## src/rtl/linebuf_pkg.sv

```systemverilog
// Shared state encoding and pixel-format constants for the scanline buffer sequencer.
package linebuf_pkg;

    localparam int LINE_PIXELS = 256;
    localparam int IDX_W       = 8;

    localparam int         PIX_PRI_BIT  = 7;
    localparam int         PIX_SPR_BIT  = 5;
    localparam logic [4:0] SPR_PAL_BASE = 5'h10;

    typedef enum logic [2:0] {
        IDLE    = 3'd0,
        BG      = 3'd1,
        SPR_REQ = 3'd2,
        SPR_RMW = 3'd3,
        DONE    = 3'd4
    } state_e;

    // Background pixels keep only priority and palette index; bits 6:5 are cleared.
    function automatic logic [7:0] bg_pixel(input logic [7:0] raw);
        return {raw[7], 2'b00, raw[4:0]};
    endfunction

endpackage

```

## src/rtl/linebuf_spr_merge.sv

```systemverilog
// Combinational sprite-over-pixel merge: first sprite wins, priority background
// hides the sprite but still marks the pixel occupied.
module linebuf_spr_merge
    import linebuf_pkg::*;
(
    input  logic [7:0] old_pix_i,
    input  logic [3:0] color_i,
    output logic [7:0] new_pix_o,
    output logic       collision_o
);

    // Resolve the stored pixel against one opaque sprite colour.
    always_comb begin
        new_pix_o   = old_pix_i;
        collision_o = 1'b0;
        if (old_pix_i[PIX_SPR_BIT]) begin
            collision_o = 1'b1;
        end else if (old_pix_i[PIX_PRI_BIT] && (old_pix_i[3:0] != 4'h0)) begin
            new_pix_o[PIX_SPR_BIT] = 1'b1;
        end else begin
            new_pix_o = {2'b00, 1'b1, SPR_PAL_BASE | {1'b0, color_i}};
        end
    end

endmodule

```

## src/rtl/linebuf_ctrl.sv

```systemverilog
// Scanline buffer sequencer: swaps buffer halves on line start, fills the render
// half with background pixels, then merges sprites by read-modify-write on port 1.
module linebuf_ctrl
    import linebuf_pkg::*;
(
    input  logic             clk,
    input  logic             rst_n,
    input  logic             line_start,
    output logic             linesel,
    output logic             busy,
    output logic             done,
    output logic             overrun,
    input  logic             bg_valid,
    output logic             bg_ready,
    input  logic [7:0]       bg_data,
    input  logic             spr_valid,
    output logic             spr_ready,
    input  logic [IDX_W-1:0] spr_x,
    input  logic [3:0]       spr_color,
    input  logic             spr_last,
    output logic             spr_collision,
    output logic [IDX_W-1:0] lb_idx,
    output logic [7:0]       lb_wrdata,
    output logic             lb_wren,
    input  logic [7:0]       lb_rddata
);

    localparam logic [IDX_W-1:0] BG_LAST = IDX_W'(LINE_PIXELS - 1);

    state_e           state_q, state_d;
    logic             linesel_q, linesel_d;
    logic [IDX_W-1:0] bg_cnt_q, bg_cnt_d;
    logic [IDX_W-1:0] spr_x_q, spr_x_d;
    logic [3:0]       spr_color_q, spr_color_d;
    logic             spr_last_q, spr_last_d;
    logic             done_q, done_d;
    logic             overrun_q, overrun_d;
    logic             coll_q, coll_d;
    logic [7:0]       merge_pix_s;
    logic             merge_coll_s;

    linebuf_spr_merge u_merge (
        .old_pix_i   (lb_rddata),
        .color_i     (spr_color_q),
        .new_pix_o   (merge_pix_s),
        .collision_o (merge_coll_s)
    );

    assign linesel       = linesel_q;
    assign busy          = (state_q != IDLE);
    assign done          = done_q;
    assign overrun       = overrun_q;
    assign spr_collision = coll_q;

    // Next-state and line buffer port 1 drive; line_start overrides everything.
    always_comb begin
        state_d     = state_q;
        linesel_d   = linesel_q;
        bg_cnt_d    = bg_cnt_q;
        spr_x_d     = spr_x_q;
        spr_color_d = spr_color_q;
        spr_last_d  = spr_last_q;
        overrun_d   = 1'b0;
        coll_d      = 1'b0;
        bg_ready    = 1'b0;
        spr_ready   = 1'b0;
        lb_idx      = '0;
        lb_wrdata   = 8'h00;
        lb_wren     = 1'b0;
        if (line_start) begin
            state_d   = BG;
            linesel_d = ~linesel_q;
            bg_cnt_d  = '0;
            overrun_d = (state_q != IDLE);
        end else begin
            case (state_q)
                IDLE: begin
                    state_d = IDLE;
                end
                BG: begin
                    bg_ready = 1'b1;
                    lb_idx   = bg_cnt_q;
                    if (bg_valid) begin
                        lb_wren   = 1'b1;
                        lb_wrdata = bg_pixel(bg_data);
                        bg_cnt_d  = bg_cnt_q + 1'b1;
                        state_d   = (bg_cnt_q == BG_LAST) ? SPR_REQ : BG;
                    end else begin
                        state_d = BG;
                    end
                end
                SPR_REQ: begin
                    spr_ready = 1'b1;
                    lb_idx    = spr_x;
                    if (!spr_valid) begin
                        state_d = SPR_REQ;
                    end else if (spr_color == 4'h0) begin
                        state_d = spr_last ? DONE : SPR_REQ;
                    end else begin
                        spr_x_d     = spr_x;
                        spr_color_d = spr_color;
                        spr_last_d  = spr_last;
                        state_d     = SPR_RMW;
                    end
                end
                SPR_RMW: begin
                    // Read data addressed in SPR_REQ arrives now; write back in place.
                    lb_idx    = spr_x_q;
                    lb_wren   = 1'b1;
                    lb_wrdata = merge_pix_s;
                    coll_d    = merge_coll_s;
                    state_d   = spr_last_q ? DONE : SPR_REQ;
                end
                DONE: begin
                    state_d = IDLE;
                end
                default: begin
                    state_d = IDLE;
                end
            endcase
        end
        done_d = (state_d == DONE);
    end

    // State, capture and pulse registers.
    always_ff @(posedge clk or negedge rst_n) begin
        if (!rst_n) begin
            state_q     <= IDLE;
            linesel_q   <= 1'b0;
            bg_cnt_q    <= '0;
            spr_x_q     <= '0;
            spr_color_q <= 4'h0;
            spr_last_q  <= 1'b0;
            done_q      <= 1'b0;
            overrun_q   <= 1'b0;
            coll_q      <= 1'b0;
        end else begin
            state_q     <= state_d;
            linesel_q   <= linesel_d;
            bg_cnt_q    <= bg_cnt_d;
            spr_x_q     <= spr_x_d;
            spr_color_q <= spr_color_d;
            spr_last_q  <= spr_last_d;
            done_q      <= done_d;
            overrun_q   <= overrun_d;
            coll_q      <= coll_d;
        end
    end

endmodule

```

## config.mk

```make
export PLATFORM = asap7
export DESIGN_NAME = linebuf_ctrl
export DESIGN_NICKNAME = d
export VERILOG_FILES = /design/src/rtl/linebuf_pkg.sv /design/src/rtl/linebuf_spr_merge.sv /design/src/rtl/linebuf_ctrl.sv
export SDC_FILE = /design/constraint.sdc
export NUM_CORES = 1
export LEC_CHECK = 0
export ABC_CLOCK_PERIOD_IN_PS = 300
export BUFFER_PORTS_ARGS = -buffer_cell BUFx3_ASAP7_75t_R
export CAP_MARGIN = 20
export CORE_MARGIN = 2
export CORE_UTILIZATION = 54
export CORNER = TC
export CTS_BUF_LIST = BUFx2_ASAP7_75t_R
export CTS_CLUSTER_DIAMETER = 40
export CTS_CLUSTER_SIZE = 40
export DETAILED_ROUTE_END_ITERATION = 10
export PLACE_DENSITY = 0.87
export SLEW_MARGIN = 20
export SYNTH_ARGS = -nofsm -noshare
export SYNTH_HDL_FRONTEND = slang
export SYNTH_HIERARCHICAL = 1
export SYNTH_MINIMUM_KEEP_SIZE = 0
export SYNTH_SLANG_ARGS = --single-unit
export TNS_END_PERCENT = 100
```

## constraint.sdc

```tcl
# times in ps, capacitances in fF
create_clock -name clk -period 300 [get_ports clk]
set_clock_uncertainty 20 [all_clocks]
set_input_delay 75 -clock clk [delete_from_list [all_inputs] [get_ports clk]]
set_output_delay 75 -clock clk [all_outputs]
set_load 10 [all_outputs]
```

## asap7_excerpts/config.mk

```make
# Some lines of asap7/config.mk
# A value set with ?= is a default, which the design's own settings replace.
export DONT_USE_CELLS          = *x1p*_ASAP7* *xp*_ASAP7*
export DONT_USE_CELLS          += SDF* ICG*
export MIN_ROUTING_LAYER       ?= M2
export MIN_CLK_ROUTING_LAYER   ?= M4
export MAX_ROUTING_LAYER       ?= M7
```

## asap7_excerpts/tech.lef

```lef
# Some lines of asap7/lef/asap7_tech_1x_201209.lef
LAYER M2
  TYPE ROUTING ;
  DIRECTION HORIZONTAL ;
  WIDTH 0.018 ;
  PITCH 0.045 0.036 ;
END M2
LAYER M3
  TYPE ROUTING ;
  DIRECTION VERTICAL ;
  PITCH 0.036 ;
  WIDTH 0.018 ;
END M3
LAYER M4
  TYPE ROUTING ;
  DIRECTION HORIZONTAL ;
  PITCH 0.048 ;
  WIDTH 0.024 ;
END M4
LAYER M5
  TYPE ROUTING ;
  DIRECTION VERTICAL ;
  PITCH 0.048 ;
  WIDTH 0.024 ;
END M5
LAYER M6
  TYPE ROUTING ;
  DIRECTION HORIZONTAL ;
  PITCH 0.064 ;
  WIDTH 0.032 ;
END M6
LAYER M7
  TYPE ROUTING ;
  DIRECTION VERTICAL ;
  PITCH 0.064 ;
  WIDTH 0.032 ;
  TYPE ROUTING ;
  DIRECTION VERTICAL ;
END M7
# Some lines of asap7/lef/asap7sc7p5t_28_R_1x_220121a.lef
SITE asap7sc7p5t
  CLASS CORE ;
  SIZE 0.054 BY 0.270 ;
END asap7sc7p5t
```

## asap7_excerpts/setRC.tcl

```tcl
# Some lines of asap7/setRC.tcl
# kohm/um and fF/um, for estimates until the routed wires are extracted.
set_layer_rc -layer M2 -resistance 4.62311E-02 -capacitance 1.84542E-01
set_layer_rc -layer M3 -resistance 3.63251E-02 -capacitance 1.53955E-01
set_layer_rc -layer M4 -resistance 2.03083E-02 -capacitance 1.89434E-01
set_layer_rc -layer M5 -resistance 1.93005E-02 -capacitance 1.71593E-01
set_layer_rc -layer M6 -resistance 1.18619E-02 -capacitance 1.76146E-01
set_layer_rc -layer M7 -resistance 1.25311E-02 -capacitance 1.47030E-01
set_wire_rc -signal -resistance 3.23151E-02 -capacitance 1.73323E-01
set_wire_rc -clock -resistance 5.13971E-02 -capacitance 1.44549E-01
```

## asap7_excerpts/cells.lib

```liberty
/* Excerpt of the cell library that the flow read, with its values unchanged. It holds, for a
   selection of cell families, the type with the most total area after synthesis of run 1. Some
   cells of the worst setup path after layout of run 1 are included. Delay tables are given for some
   arcs of that path. Of an arc's conditions, only those that set its delay on the path are kept.
   All files have the units and conditions of the first. Everything else is left out. */
/* asap7/lib/NLDM/asap7sc7p5t_AO_RVT_TT_nldm_211120.lib.gz */
library (asap7sc7p5t_AO_RVT_TT_nldm_211120) {
  delay_model : table_lookup;
  capacitive_load_unit (1,ff);
  leakage_power_unit : "1pW";
  time_unit : "1ps";
  voltage_unit : "1V";
  input_threshold_pct_fall : 50;
  input_threshold_pct_rise : 50;
  nom_temperature : 25;
  nom_voltage : 0.7;
  output_threshold_pct_fall : 50;
  output_threshold_pct_rise : 50;
  slew_lower_threshold_pct_fall : 10;
  slew_lower_threshold_pct_rise : 10;
  slew_upper_threshold_pct_fall : 90;
  slew_upper_threshold_pct_rise : 90;
  operating_conditions (PVT_0P7V_25C) {
    process : 1;
    temperature : 25;
    voltage : 0.7;
  }
  lu_table_template (delay_template_7x7_x1) {
    variable_1 : input_net_transition;
    variable_2 : total_output_net_capacitance;
  }
  cell (AO21x2_ASAP7_75t_R) {
    area : 0.10206;
    leakage_power () {
      value : 173.034;
    }
    pin (Y) {
      direction : output;
      function : "(A1 * A2) + (B)";
    }
    pin (A1) {
      direction : input;
      capacitance : 0.556339;
    }
    pin (A2) {
      direction : input;
      capacitance : 0.5718;
    }
    pin (B) {
      direction : input;
      capacitance : 0.572446;
    }
  }
  cell (AO32x2_ASAP7_75t_R) {
    area : 0.13122;
    pin (Y) {
      direction : output;
      function : "(A1 * A2 * A3) + (B1 * B2)";
      timing () {
        related_pin : "A2";
        timing_sense : positive_unate;
        timing_type : combinational;
        when : "(A1 * A3 * !B1 * !B2)";
        cell_rise (delay_template_7x7_x1) {
          index_1 ("5, 10, 20, 40, 80, 160, 320");
          index_2 ("1.44, 2.88, 5.76, 11.52, 23.04, 46.08, 92.16");
          values ( \
            "27.723, 31.8641, 38.7957, 51.0473, 74.2411, 119.972, 211.113", \
            "28.9685, 33.1254, 40.0597, 52.3068, 75.5107, 121.235, 212.376", \
            "31.36, 35.5174, 42.439, 54.6874, 77.8922, 123.62, 214.767", \
            "35.9253, 40.089, 47.0285, 59.3053, 82.4935, 128.225, 219.38", \
            "43.1349, 47.4361, 54.4768, 66.9441, 90.1474, 135.879, 227.038", \
            "53.1523, 57.5795, 64.8212, 77.2688, 100.549, 146.511, 237.642", \
            "65.908, 70.797, 78.2799, 91.0959, 114.389, 160.111, 251.401" \
          );
        }
      }
    }
    pin (A1) {
      direction : input;
      capacitance : 0.508399;
    }
    pin (A2) {
      direction : input;
      capacitance : 0.416656;
    }
    pin (A3) {
      direction : input;
      capacitance : 0.463995;
    }
    pin (B1) {
      direction : input;
      capacitance : 0.444464;
    }
    pin (B2) {
      direction : input;
      capacitance : 0.401344;
    }
  }
}
/* asap7/lib/NLDM/asap7sc7p5t_INVBUF_RVT_TT_nldm_220122.lib.gz */
library (asap7sc7p5t_INVBUF_RVT_TT_nldm_211120) {
  lu_table_template (delay_template_7x7_x1) {
    variable_1 : input_net_transition;
    variable_2 : total_output_net_capacitance;
  }
  cell (INVx1_ASAP7_75t_R) {
    area : 0.04374;
    leakage_power () {
      value : 51.1588;
    }
    pin (Y) {
      direction : output;
      function : "!A";
    }
    pin (A) {
      direction : input;
      capacitance : 0.619928;
    }
  }
  cell (INVx8_ASAP7_75t_R) {
    area : 0.1458;
    pin (Y) {
      direction : output;
      function : "!A";
      timing () {
        related_pin : "A";
        timing_sense : negative_unate;
        timing_type : combinational;
        cell_rise (delay_template_7x7_x1) {
          index_1 ("5, 10, 20, 40, 80, 160, 320");
          index_2 ("5.76, 11.52, 23.04, 46.08, 92.16, 184.32, 368.64");
          values ( \
            "6.83401, 9.82916, 15.739, 27.4187, 50.779, 97.5092, 190.94", \
            "8.65449, 11.6337, 17.5289, 29.3128, 52.6011, 99.2426, 192.692", \
            "11.387, 15.2391, 21.3323, 32.9357, 56.2573, 102.809, 196.288", \
            "15.2626, 20.4394, 28.3252, 40.4051, 63.6199, 110.227, 203.79", \
            "20.4107, 27.5609, 38.6323, 54.6143, 78.9494, 125.383, 219.343", \
            "27.4588, 37.3841, 52.7271, 74.8009, 106.972, 155.687, 248.742", \
            "37.3499, 50.9931, 71.4533, 102.503, 146.996, 211.451, 308.87" \
          );
        }
      }
    }
    pin (A) {
      direction : input;
      capacitance : 4.61057;
    }
  }
}
/* asap7/lib/NLDM/asap7sc7p5t_SEQ_RVT_TT_nldm_220123.lib */
library (asap7sc7p5t_SEQ_RVT_TT_nldm_220123) {
  lu_table_template (delay_template_7x7) {
    variable_1 : input_net_transition;
    variable_2 : total_output_net_capacitance;
  }
  cell (DFFASRHQNx1_ASAP7_75t_R) {
    area : 0.37908;
    leakage_power () {
      value : 288.555;
    }
    pin (QN) {
      direction : output;
      function : "IQN";
      timing () {
        related_pin : "CLK";
        timing_sense : non_unate;
        timing_type : rising_edge;
        cell_fall (delay_template_7x7) {
          index_1 ("5, 10, 20, 40, 80, 160, 320");
          index_2 ("0.72, 1.44, 2.88, 5.76, 11.52, 23.04, 46.08");
          values ( \
            "52.3163, 58.133, 67.2161, 80.6453, 102.26, 141.037, 216.121", \
            "54.0278, 59.8579, 68.9454, 82.3745, 103.994, 142.767, 217.848", \
            "57.3852, 63.2169, 72.3062, 85.7377, 107.359, 146.133, 221.215", \
            "63.0432, 68.8819, 77.9739, 91.4094, 113.046, 151.79, 226.828", \
            "71.2421, 77.1001, 86.1947, 99.6339, 121.274, 160.028, 235.072", \
            "82.509, 88.3227, 97.4044, 110.844, 132.466, 171.227, 246.26", \
            "97.6352, 103.419, 112.47, 125.896, 147.549, 186.348, 261.403" \
          );
        }
      }
    }
    pin (CLK) {
      direction : input;
      capacitance : 0.462899;
    }
    pin (D) {
      direction : input;
      capacitance : 0.561679;
    }
    pin (RESETN) {
      direction : input;
      capacitance : 0.73979;
    }
    pin (SETN) {
      direction : input;
      capacitance : 1.07945;
    }
    ff (IQN,IQNN) {
      clear : "!SETN";
      clocked_on : "CLK";
      next_state : "!D";
      preset : "!RESETN";
    }
  }
}
/* asap7/lib/NLDM/asap7sc7p5t_SIMPLE_RVT_TT_nldm_211120.lib.gz */
library (asap7sc7p5t_SIMPLE_RVT_TT_nldm_211120) {
  cell (AND3x1_ASAP7_75t_R) {
    area : 0.08748;
    leakage_power () {
      value : 100.76;
    }
    pin (Y) {
      direction : output;
      function : "(A * B * C)";
    }
    pin (A) {
      direction : input;
      capacitance : 0.589755;
    }
    pin (B) {
      direction : input;
      capacitance : 0.553015;
    }
    pin (C) {
      direction : input;
      capacitance : 0.55229;
    }
  }
}
```

; ---- Use of the excerpt's cells after synthesis of run 1
[synth_cells_by_type]
columns = cell, count, area_um2
row1 = DFFASRHQNx1, 27, 10.235
row2 = AND3x1, 22, 1.925
row3 = AO21x2, 13, 1.327
row4 = INVx1, 23, 1.006
row5 = types not in the excerpt (27), 102, 10.468
row6 = total, 187, 24.961

; ---- Cell delays on the worst setup path of the routed design of run 1
; Extracted parasitics: loads include the wires, and delays are computed at the effective capacitance, not at the whole load.
[layout_launch]
path_type = register -> output
launch_clk_at_ps = 50.5
[layout_path_arcs]
columns = cell, arc, edge_in_out, wire_delay_in_ps, input_transition_ps, fanout, load_fF, arc_delay_ps
row1 = DFFASRHQNx1, CLK -> QN, rise -> fall, 0.0, 43.8, 3, 2.89, 78.6
row2 = BUFx3, A -> Y, fall -> fall, 0.4, 38.6, 4, 2.93, 30.1
row3 = OR3x1, B -> Y, fall -> fall, 0.2, 12.3, 1, 1.38, 32.3
row4 = BUFx6f, A -> Y, fall -> fall, 0.2, 16.6, 5, 9.42, 24.0
row5 = INVx8, A -> Y, fall -> rise, 1.2, 17.1, 7, 4.14, 9.5
row6 = AO32x2, A2 -> Y, rise -> rise, 0.4, 10.0, 1, 1.81, 29.9
row7 = BUFx6f, A -> Y, rise -> rise, 0.3, 17.3, 1, 10.96, 22.8
[layout_path_end]
arrival_time_ps = 284.4
required_ps = 205.0
slack_ps = -79.4

==> qor.yml, run 1 <==
synthesis:
  syn-cell-area_sq_um: 24.96
  ys_ff_latch: 27
  synth.most_common_cell: "DFFASRHQNx1"
  syn_inst: 187
  ys_top_cells_by_area: "DFFASRHQNx1 41%, AND3x1 7.7%, AO21x2 5.3%"
  synth_xor_area_share_pct: 1.928
  synthAdderAreaFrac_pct: 0
  syn-mean-instance-area_sq_um: 0.1335
  ys.flop_type: "DFFASRHQNx1"
  ys.warnings.count: 33
  synth-compound-area-share_pct: 23.54
  yosys.area.top_type: "DFFASRHQNx1"
  seq_area_frac_synth_pct: 41.00
  synthTopCellsByCount: "27 x DFFASRHQNx1, 23 x INVx1, 22 x AND3x1, 13 x AO21x2, 10 x NOR2x1"
  async_reset_ff_share_pct: 100.0
  synth_comb_area_leader: "simple AND/OR/NAND/NOR gates"
  synth-simple-area-share_pct: 23.60
  netlist.area_leader.share_pct: 41.00
  synth_cell_types: 31
clock_network:
  clk_pin_slew_ps: 44
  tritoncts: "built"
  cts_root_buf: "BUFx2"
  cts-buffers-inserted: 3
  clkSinkCount: 27
  clock_latency_ps: 52
  htreeDepth: 1
  cts_buffer_depth: 2
placed_design:
  place_congestion: 0.5362
  hpwl_um: 501.6
  dp_slack_ps: -42.39
  port_buffers: 55
floorplanning:
  die_w_um: 10.80
  die_area_sq_um: 116.6
  num_rows: 24
  io_pins: 58
  core_sq_um: 43.39
  die_h_um: 10.80
  start_util_pct: 57.53
run:
  drv_cap: 0
grt:
  track_usage_pct: 7.110
  grt_pass1_vias: 2083
  grt_use_m2_pct: 13.78
  grt_pass1_wl_mm: 1.028
  grt_max_degree: 28
  grt-busiest-layer: "M3"
  use_m4_pct: 2.159
  grtUsagem3_pct: 15.14
  grt-ovfl-total: 0
finish:
  final_util_pct: 83.23
  fill_cells: 185
  register_area_sq_um: 10.24
  drive_above_1_share_pct: 51.75
  finalNetCount: 321
  area_growth_pct: 44.68
  diodes: 0
  multi_input_area_sq_um: 12.71
worst_setup_path:
  r2r_end: "spr_x_q[4]$_DFFE_PN0P_"
  cp_max_fo: 7
  r2r_cells: 7
  cp_data_required_time_ps: 205
  path_class: "reg2out"
  worstSetupStartpointType: "flip-flop"
  r2r_start: "state_q[1]$_DFF_PN0_"
  ff2ff_setup_slack_ps: 8
  end_kind: "output pin"
  arrival_ps: 284
timing:
  setup_violations: 21
  finalMaxSlewViolations: 0
  max_slew_margin_pct: 73.41
  rsz0062_at_grt: "yes"
  hold_viol_final: 0
  setup_ws_ps: -79.41
  post-route-min-period_ps: 379.4
  max_freq_mhz: 2636
  worst_slew_pin_slew_ps: 85.10
  finalCritPeriodShare_pct: 126.5
routing:
  dr.pass1.iters: 4
  wl_per_cell_um: 2.012
  wirelength_um: 672
  drc: 0
  via_per_inst: 6.584
  first_iter_violations: 59
  postRouteAntennaNets: 0
  vias: 2199
status:
  failed_checks: "negative setup slack"
  status: "complete, but fails checks"
power_and_ir_drop:
  vdd_drop_max_mv: 1.696
  powerDensity_nw_per_um2: 5114
  p_leak_nw: 37.51
worst_hold_path:
  hold_path_class: "in2async"
[cell families after synthesis]
logic type	Yosys count
and+or+nand+nor	64
AOI/OAI and AO/OA	53
buffers and inverters	38
DFF	27
xor gates and xnor gates	3
other	2
[critical path: stages, from the launching register on]
cell,delay (ps)
DFFASRHQNx1,79
BUFx3,30
OR3x1,32
BUFx6f,24
INVx8,10
AO32x2,30
BUFx6f,23
[worst max path at each step]
stage | from | to | depth (start not counted)
floorplan | state_q[1]$_DFF_PN0_ | lb_wrdata[0] | 6
global placement | lb_rddata[0] | lb_wrdata[4] | 6
detailed placement | lb_rddata[0] | lb_wrdata[4] | 6
CTS | state_q[1]$_DFF_PN0_ | lb_idx[2] | 6
global route | state_q[1]$_DFF_PN0_ | lb_idx[2] | 6
finish | state_q[0]$_DFF_PN0_ | lb_wrdata[7] | 6
[placed cells by master (no fill, tap or decap), drive strengths merged, types with 5 or more instances in the layout]
cell       instances
BUF               86
TIEHI             28
DFFASRHQN         27
INV               25
AND3              22
AO21              18
NOR2              10
OA21               9
AO32               9
NAND2              8
AND2               8
OA211              6
OR3                6
OR4                5
AO221              5
[flip-flops by register name (all words and copies together) (netlist names)]
register       flops
bg_cnt_q           8
linesel            1
overrun            1
spr_collision      1
spr_color_q        4
spr_last_q         1
spr_x_q            8
state_q            3
[power breakdown]
group          switching, mW  internal, mW  leakage, nW
clock                 0.0315        0.0137        0.273
combinational         0.0367        0.0293         33.2
sequential           0.00351        0.0700         4.01
total                 0.0717         0.113         37.5
[routing by layer]
metal	share of wire (%)	wire (um)	vias to the layer above
M1	-	-	823
M2	31	207	1170
M3	50	338	154
M4	9.4	63	48
M5	9.2	62	2
M6	0	0	2
M7	0	0	-
[cell type report]
cell class	instances	area share (%)
Clock buffer	4	0.8074
Multi-Input combinational cell	120	35.20
Tap cell	48	3.876
Tie cell	28	3.391
Timing Repair Buffer	82	24.83
Inverter	25	3.553
Sequential cell	27	28.34
[what timing repair did]
action                                  4_1_cts  5_1_grt
setup buffers                                 3        2
cloned                                        1        0
hold buffers                                  0        1
hold endpoints to repair                      0        4
gates resized for setup                      56        0
endpoints found under the setup margin       21       30
pin swaps                                     4        9
[stage by stage]
stage	hold WS, ps	instance area (sq um)	instances	TNS (ps)	power [mW]
floorplan	33.84	26.46	213	-121.5	0.1149
global placement	50.07	33.34	324	-443.1	0.1377
detailed placement	49.75	33.34	324	-463.4	0.1385
CTS	3.183	35.95	332	-1300	0.1836
global route	14.60	36.11	334	-1516	0.1906
finish	15.53	36.11	334	-1351	0.1847
No activity file was read; power rests on OpenSTA's default activity.
==> inputs of run 2 (changes only) <==
--- a/config.mk
+++ b/config.mk
@@ -9,13 +9,13 @@
 export BUFFER_PORTS_ARGS = -buffer_cell BUFx3_ASAP7_75t_R
 export CAP_MARGIN = 20
 export CORE_MARGIN = 2
-export CORE_UTILIZATION = 54
+export CORE_UTILIZATION = 33
 export CORNER = TC
 export CTS_BUF_LIST = BUFx2_ASAP7_75t_R
 export CTS_CLUSTER_DIAMETER = 40
 export CTS_CLUSTER_SIZE = 40
 export DETAILED_ROUTE_END_ITERATION = 10
-export PLACE_DENSITY = 0.87
+export PLACE_DENSITY = 0.6
 export SLEW_MARGIN = 20
 export SYNTH_ARGS = -nofsm -noshare
 export SYNTH_HDL_FRONTEND = slang
==> constraint.sdc (replaced) <==
# times in ps, capacitances in fF
create_clock -name clk -period 300 [get_ports clk]
set_clock_uncertainty 20 [all_clocks]
set_input_delay 15 -clock clk [delete_from_list [all_inputs] [get_ports clk]]
set_output_delay 15 -clock clk [all_outputs]
set_load 10 [all_outputs]
==> qor.yml, run 2 (same netlist as run 1, synthesis figures left out) <==
finish:
  final_util_pct: 53.41  # -30 points
  layout_common_cells: "51 x BUFx3, 48 x BUFx2, 28 x TIEHIx1"
  drive_above_1_share_pct: 54.32  # +2.6 points
  final_cells: 386  # +16%
  area_growth_pct: 54.73
  postLayoutCellArea_sq_um: 38.62  # +6.9%
  diodes: 0  # unchanged
  mostFrequentLayoutCell: "BUFx3"
  largestRegisters: "bg_cnt_q: 8 flops, spr_x_q: 8 flops, spr_color_q: 4 flops"
  finalNetCount: 359  # +12%
routing:
  via_per_inst: 5.951  # -9.6%
  first_iter_violations: 59  # unchanged
  wirelength_um: 698  # +3.9%
  drc: 0  # unchanged
  postRouteAntennaNets: 0  # unchanged
  vias: 2297  # +4.5%
  dr.pass1.iters: 3  # -1
  wl_per_cell_um: 1.808  # -10%
placed_design:
  port_buffers: 55  # unchanged
  place_congestion: 0.5348  # -0.26%
  hpwl_um: 502.9  # +0.26%
  dp_cells: 327  # +0.93%
  dp_slack_ps: 23.32  # +65.71 ps
  post_dp_cell_area_sq_um: 32.56  # -2.4%
power_and_ir_drop:
  power.share.clock_pct: 23.8  # -0.7 points
  p_seq_share_pct: 38.2  # -1.6 points
  p_leak_nw: 38.71  # +3.2%
  powerDensity_nw_per_um2: 4930  # -3.6%
  internal_power_mw: 0.1177  # +4.2%
  netSwitchingPower_mw: 0.07266  # +1.4%
  power_mw: 0.1904  # +3.1%
  vdd_drop_max_mv: 1.679  # -0.97%
  swShare_pct: 38.16  # -0.64 points
  comb_power_share_pct: 38.0  # +2.3 points
status:
  failed_checks: "negative hold slack, negative setup slack"
  status: "complete, but fails checks"
timing:
  worst_slew_pin_slew_ps: 121.4  # +36.30 ps
  setup_violations: 16  # -24%
  max_slew_margin_pct: 62.07  # -11 points
  post-route-min-period_ps: 311.5  # -67.96 ps
  finalCritPeriodShare_pct: 103.8  # -23 points
  hold_slack_ps: -0.8455  # -16.38 ps
  setup_tns_ps: -118.7  # +1232 ps
  hold_viol_final: 2  # +2
  rsz0062_at_grt: "yes"
  finalMaxSlewViolations: 0  # unchanged
  max_freq_mhz: 3211  # +22%
  setup_ws_ps: -11.45  # +67.96 ps
floorplanning:
  core_sq_um: 72.32  # +67%
  die_h_um: 12.70  # +18%
  die_area_sq_um: 161.2  # +38%
  io_pins: 58  # unchanged
  num_rows: 31  # +29%
  start_util_pct: 34.52  # -23 points
  die_w_um: 12.70  # +18%
clock_network:
  clock_latency_ps: 52  # about the same
  clkSinkCount: 27  # unchanged
  cts_buffer_depth: 2  # unchanged
  tritoncts: "built"
  htreeDepth: 1  # unchanged
  clk_pin_slew_ps: 46  # +3 ps
  cts-buffers-inserted: 3  # unchanged
  cts_root_buf: "BUFx2"
run:
  drv_cap: 0  # unchanged
worst_setup_path:
  path_class: "reg2out"
  worstSetupStartpointType: "flip-flop"
  arrival_ps: 276  # -8 ps
  cp_max_fo: 7  # unchanged
  cp_data_required_time_ps: 265  # +60 ps
  end_kind: "output pin"
  r2r_cells: 7  # unchanged
grt:
  grt_pass1_vias: 2155  # +3.5%
  track_usage_pct: 5.126  # -2.0 points
  grt-ovfl-total: 0  # unchanged
  grt_max_degree: 28  # unchanged
  grt_pass1_wl_mm: 1.106  # +7.6%
worst_hold_path:
  hold_path_class: "in2reg"
  min_path_cells: 5
-- run 2: path summary, 6_finish.rpt --
kind                                        start                endpoint  slack (ps)
max                          state_q[1]$_DFF_PN0_            lb_wrdata[0]         -11
min                                  spr_color[3]    state_q[2]$_DFF_PN0_        -0.8
max reg2reg                  state_q[0]$_DFF_PN0_    state_q[1]$_DFF_PN0_        -0.1
min reg2reg                spr_x_q[1]$_DFFE_PN0P_  spr_x_q[1]$_DFFE_PN0P_          49
max in group asynchronous                   rst_n    state_q[1]$_DFF_PN0_         230
min in group asynchronous                   rst_n  spr_x_q[3]$_DFFE_PN0P_         0.1
-- run 2: final cells by class --
class,instances,area (sq um)
clock buffer,4,0.2916
fill,423,33.69
inverter,25,1.210
multi-input combinational,120,12.33
sequential,27,10.24
tap,62,1.808
tie,28,1.225
timing repair buffer,120,11.52
-- run 2: routing by layer --
metal	vias to the layer above	wire [um]	track usage [%]
M3	111	333	10.39
M4	44	55	1.456
M1	899	-	-
M7	-	0	0
M5	0	43	2.039
M2	1243	266	10.99
M6	0	0	0
-- run 2: power groups by stage --
stage,Combinational (mW),Clock [mW],Sequential (mW)
CTS,0.0717,0.0466,0.0728
finish,0.0723,0.0454,0.0728
global route,0.0753,0.0489,0.0731
detailed placement,0.0617,0,0.0755
global placement,0.0616,0,0.0754
floorplan,0.0385,0,0.0754
-- run 2: worst max-delay path, cell delays in order, from the launching register on --
cell,delay [ps]
DFFASRHQNx1,67
BUFx6f,23
NAND2x2,11
OR3x2,50
INVx3,18
AO32x1,30
BUFx6f,25
-- run 2: timing repair --
| action | CTS | global route |
|---|---|---|
| resized for setup | 31 | 15 |
| hold buffers | 41 | 2 |
| endpoints found under the setup margin | 18 | 20 |
| hold endpoints to repair | 52 | 2 |
| setup buffers | 8 | 2 |
| pin swaps | 12 | 10 |
| gates cloned | 1 | 1 |
==> inputs of run 3 (changes only) <==
--- a/config.mk
+++ b/config.mk
@@ -7,8 +7,7 @@
 export LEC_CHECK = 0
 export ABC_CLOCK_PERIOD_IN_PS = 300
 export BUFFER_PORTS_ARGS = -buffer_cell BUFx3_ASAP7_75t_R
-export CAP_MARGIN = 20
-export CORE_MARGIN = 2
+export CORE_MARGIN = 0.5
 export CORE_UTILIZATION = 33
 export CORNER = TC
 export CTS_BUF_LIST = BUFx2_ASAP7_75t_R
@@ -16,6 +15,7 @@
 export CTS_CLUSTER_SIZE = 40
 export DETAILED_ROUTE_END_ITERATION = 10
 export PLACE_DENSITY = 0.6
+export RECOVER_POWER = 100
 export SLEW_MARGIN = 20
 export SYNTH_ARGS = -nofsm -noshare
 export SYNTH_HDL_FRONTEND = slang
==> qor.yml, run 3 (same netlist as run 1, synthesis figures left out) <==
status:
  status: "complete, but fails checks"
  failed_checks: "negative hold slack, negative setup slack"
clock_network:
  htreeDepth: 1  # unchanged
  cts_root_buf: "BUFx2"
  clk_pin_slew_ps: 49  # +3 ps
  tritoncts: "built"
  cts_buffer_depth: 2  # unchanged
  cts-buffers-inserted: 3  # unchanged
  clock_latency_ps: 53  # about the same
  clkSinkCount: 27  # unchanged
worst_setup_path:
  r2r_end: "bg_cnt_q[3]$_DFFE_PN0P_"
  slowest_delay_ps: 84  # +18 ps
  cp_data_required_time_ps: 265  # about the same
  ff2ff_setup_slack_ps: -1  # about the same
  worstSetupStartpointType: "flip-flop"
  cp_max_fo: 7  # unchanged
  crit_family: "flip-flops"
  arrival_ps: 288  # +11 ps
  crit_start: "state_q[0]$_DFF_PN0_"
  end_kind: "output pin"
  cp_num_buf_inv: 3  # unchanged
  slowest_stage: "DFFASRHQNx1"
  r2r_cells: 6  # -1
  r2r_start: "state_q[0]$_DFF_PN0_"
  path_cells: "BUFx3 > OR3x2 > INVx3 > AO32x1 > BUFx6f"
  path_class: "reg2out"
placed_design:
  dp_cells: 327  # unchanged
  hpwl_um: 409.3  # -19%
  port_buffers: 55  # unchanged
  place_congestion: 0.4935  # -7.7%
power_and_ir_drop:
  netSwitchingPower_mw: 0.07380  # +1.6%
  swShare_pct: 39.12  # +0.96 points
  comb_power_share_pct: 38.1  # about the same
  internal_power_mw: 0.1148  # -2.5%
  vdd_drop_max_mv: 1.746  # +4.0%
  p_leak_nw: 41.35  # +6.8%
  power.share.clock_pct: 23.3  # -0.5 points
  p_seq_share_pct: 38.6  # +0.4 points
  powerDensity_nw_per_um2: 4710  # -4.5%
routing:
  via_per_inst: 6.000  # +0.83%
  wl_per_cell_um: 1.616  # -11%
  wirelength_um: 648  # -7.2%
  vias: 2406  # +4.7%
  postRouteAntennaNets: 0  # unchanged
  first_iter_violations: 95  # +61%
  drc: 0  # unchanged
  dr.pass1.iters: 4  # +1
timing:
  post-route-min-period_ps: 322.7  # +11.28 ps
  worst_slew_pin_slew_ps: 121.8  # +0.4440 ps
  rsz0062_at_grt: "yes"
  setup_ws_ps: -22.73  # -11.28 ps
  hold_slack_ps: -0.2588  # +0.5867 ps
  finalCritPeriodShare_pct: 107.6  # +3.8 points
  max_freq_mhz: 3099  # -3.5%
  max_slew_margin_pct: 61.93  # -0.14 points
  finalMaxSlewViolations: 0  # unchanged
  setup_violations: 18  # +2
  hold_viol_final: 1  # -1
floorplanning:
  die_h_um: 9.697  # -24%
  core_sq_um: 74.65  # +3.2%
  die_w_um: 9.697  # -24%
  die_area_sq_um: 94.03  # -42%
  num_rows: 32  # +3.2%
  io_pins: 58  # unchanged
  start_util_pct: 33.44  # -1.1 points
finish:
  largestRegisters: "bg_cnt_q: 8 flops, spr_x_q: 8 flops, spr_color_q: 4 flops"
  diodes: 0  # unchanged
  final_cells: 401  # +3.9%
  layout_common_cells: "60 x BUFx2, 46 x BUFx3, 28 x TIEHIx1"
  mostFrequentLayoutCell: "BUFx2"
  area_growth_pct: 60.46
  finalNetCount: 372  # +3.6%
  drive_above_1_share_pct: 57.27  # +2.9 points
  fill_cells: 428  # +1.2%
worst_hold_path:
  min_path_cells: 5  # unchanged
  hold_path_class: "in2reg"
  worstHoldStart: "line_start"
  whs_endpoint: "state_q[1]$_DFF_PN0_"
grt:
  grt_pass1_vias: 2218  # +2.9%
  track_usage_pct: 8.061  # +2.9 points
  grt-ovfl-total: 0  # unchanged
  grt_pass1_wl_mm: 1.004  # -9.2%
  grt_max_degree: 28  # unchanged
run:
  drv_cap: 0  # unchanged
-- run 3: changes by cell type in the layout (fill, tap and decap cells not counted), sizes merged --
cell / change
BUF: +11
INV: +1
AND3: +1
-- run 3: how the worst max path moves through the flow --
stage,end,slack [ps],cells after the start
2_1_floorplan,lb_idx[1],21,5
3_3_place_gp,lb_wrdata[7],14,5
3_5_place_dp,lb_wrdata[3],13,5
4_1_cts,lb_wrdata[3],-23,5
5_1_grt,lb_wrdata[0],-30,5
6_report,lb_wrdata[7],-23,5
-- run 3: worst register-to-register path, stage delays in order, from the launching register on --
cell and delay, ps:
DFFASRHQNx1 84, BUFx3 31, BUFx6f 18, BUFx6f 17, OR5x1 57, XOR2x2 38, AND2x2 19
-- run 3: repair_timing --
| item | in CTS | in global routing |
|---|---|---|
| setup buffers | 7 | 7 |
| pin swaps | 15 | 14 |
| endpoints found under the hold margin | 50 | 1 |
| resized for setup | 50 | 14 |
| gates cloned | 1 | 2 |
| hold buffers | 52 | 1 |
| endpoints found under the setup margin | 18 | 20 |
-- run 3: layout make-up --
cell class,instances,area [sq um],share of cell area [%]
Clock buffer,3,0.2187,0.5460
Clock inverter,1,0.05832,0.1456
Inverter,25,1.225,3.058
Multi-Input combinational cell,121,12.73,31.78
Sequential cell,27,10.24,25.56
Tap cell,64,1.866,4.660
Tie cell,28,1.225,3.058
Timing Repair Buffer,132,12.50,31.20
-- run 3: power groups by stage --
stage,combinational (mW),sequential [mW],clock (mW)
final,0.0719,0.0728,0.0439
after global routing,0.0744,0.0731,0.0471
after CTS,0.0720,0.0728,0.0449
after detailed placement,0.0612,0.0753,0
after global placement,0.0612,0.0753,0
after floorplan,0.0385,0.0754,0
-- run 3: per-stage QoR --
step / setup TNS [ps] / utilization (%) / cell area [sq um] / worst slack, ps / power, mW
2_1_floorplan: 0 / - / 26.10 / 20.52 / 0.1139
3_3_place_gp: 0 / 43.22 / 32.27 / 13.85 / 0.1365
3_5_place_dp: 0 / 43.22 / 32.27 / 12.94 / 0.1365
4_1_cts: -216.8 / 51.80 / 38.67 / -22.91 / 0.1897
5_1_grt: -377.2 / 53.65 / 40.05 / -30.26 / 0.1946
6_report: -245.5 / 53.65 / 40.05 / -22.73 / 0.1886
-- run 3: metal layers --
layer | track usage [%] | vias up | routed length [um]
M7 | 0 | - | 0
M6 | 0 | 0 | 0
M5 | 1.670 | 0 | 17
M4 | 1.945 | 34 | 56
M3 | 16.85 | 144 | 331
M2 | 18.58 | 1301 | 242
M1 | - | 927 | -
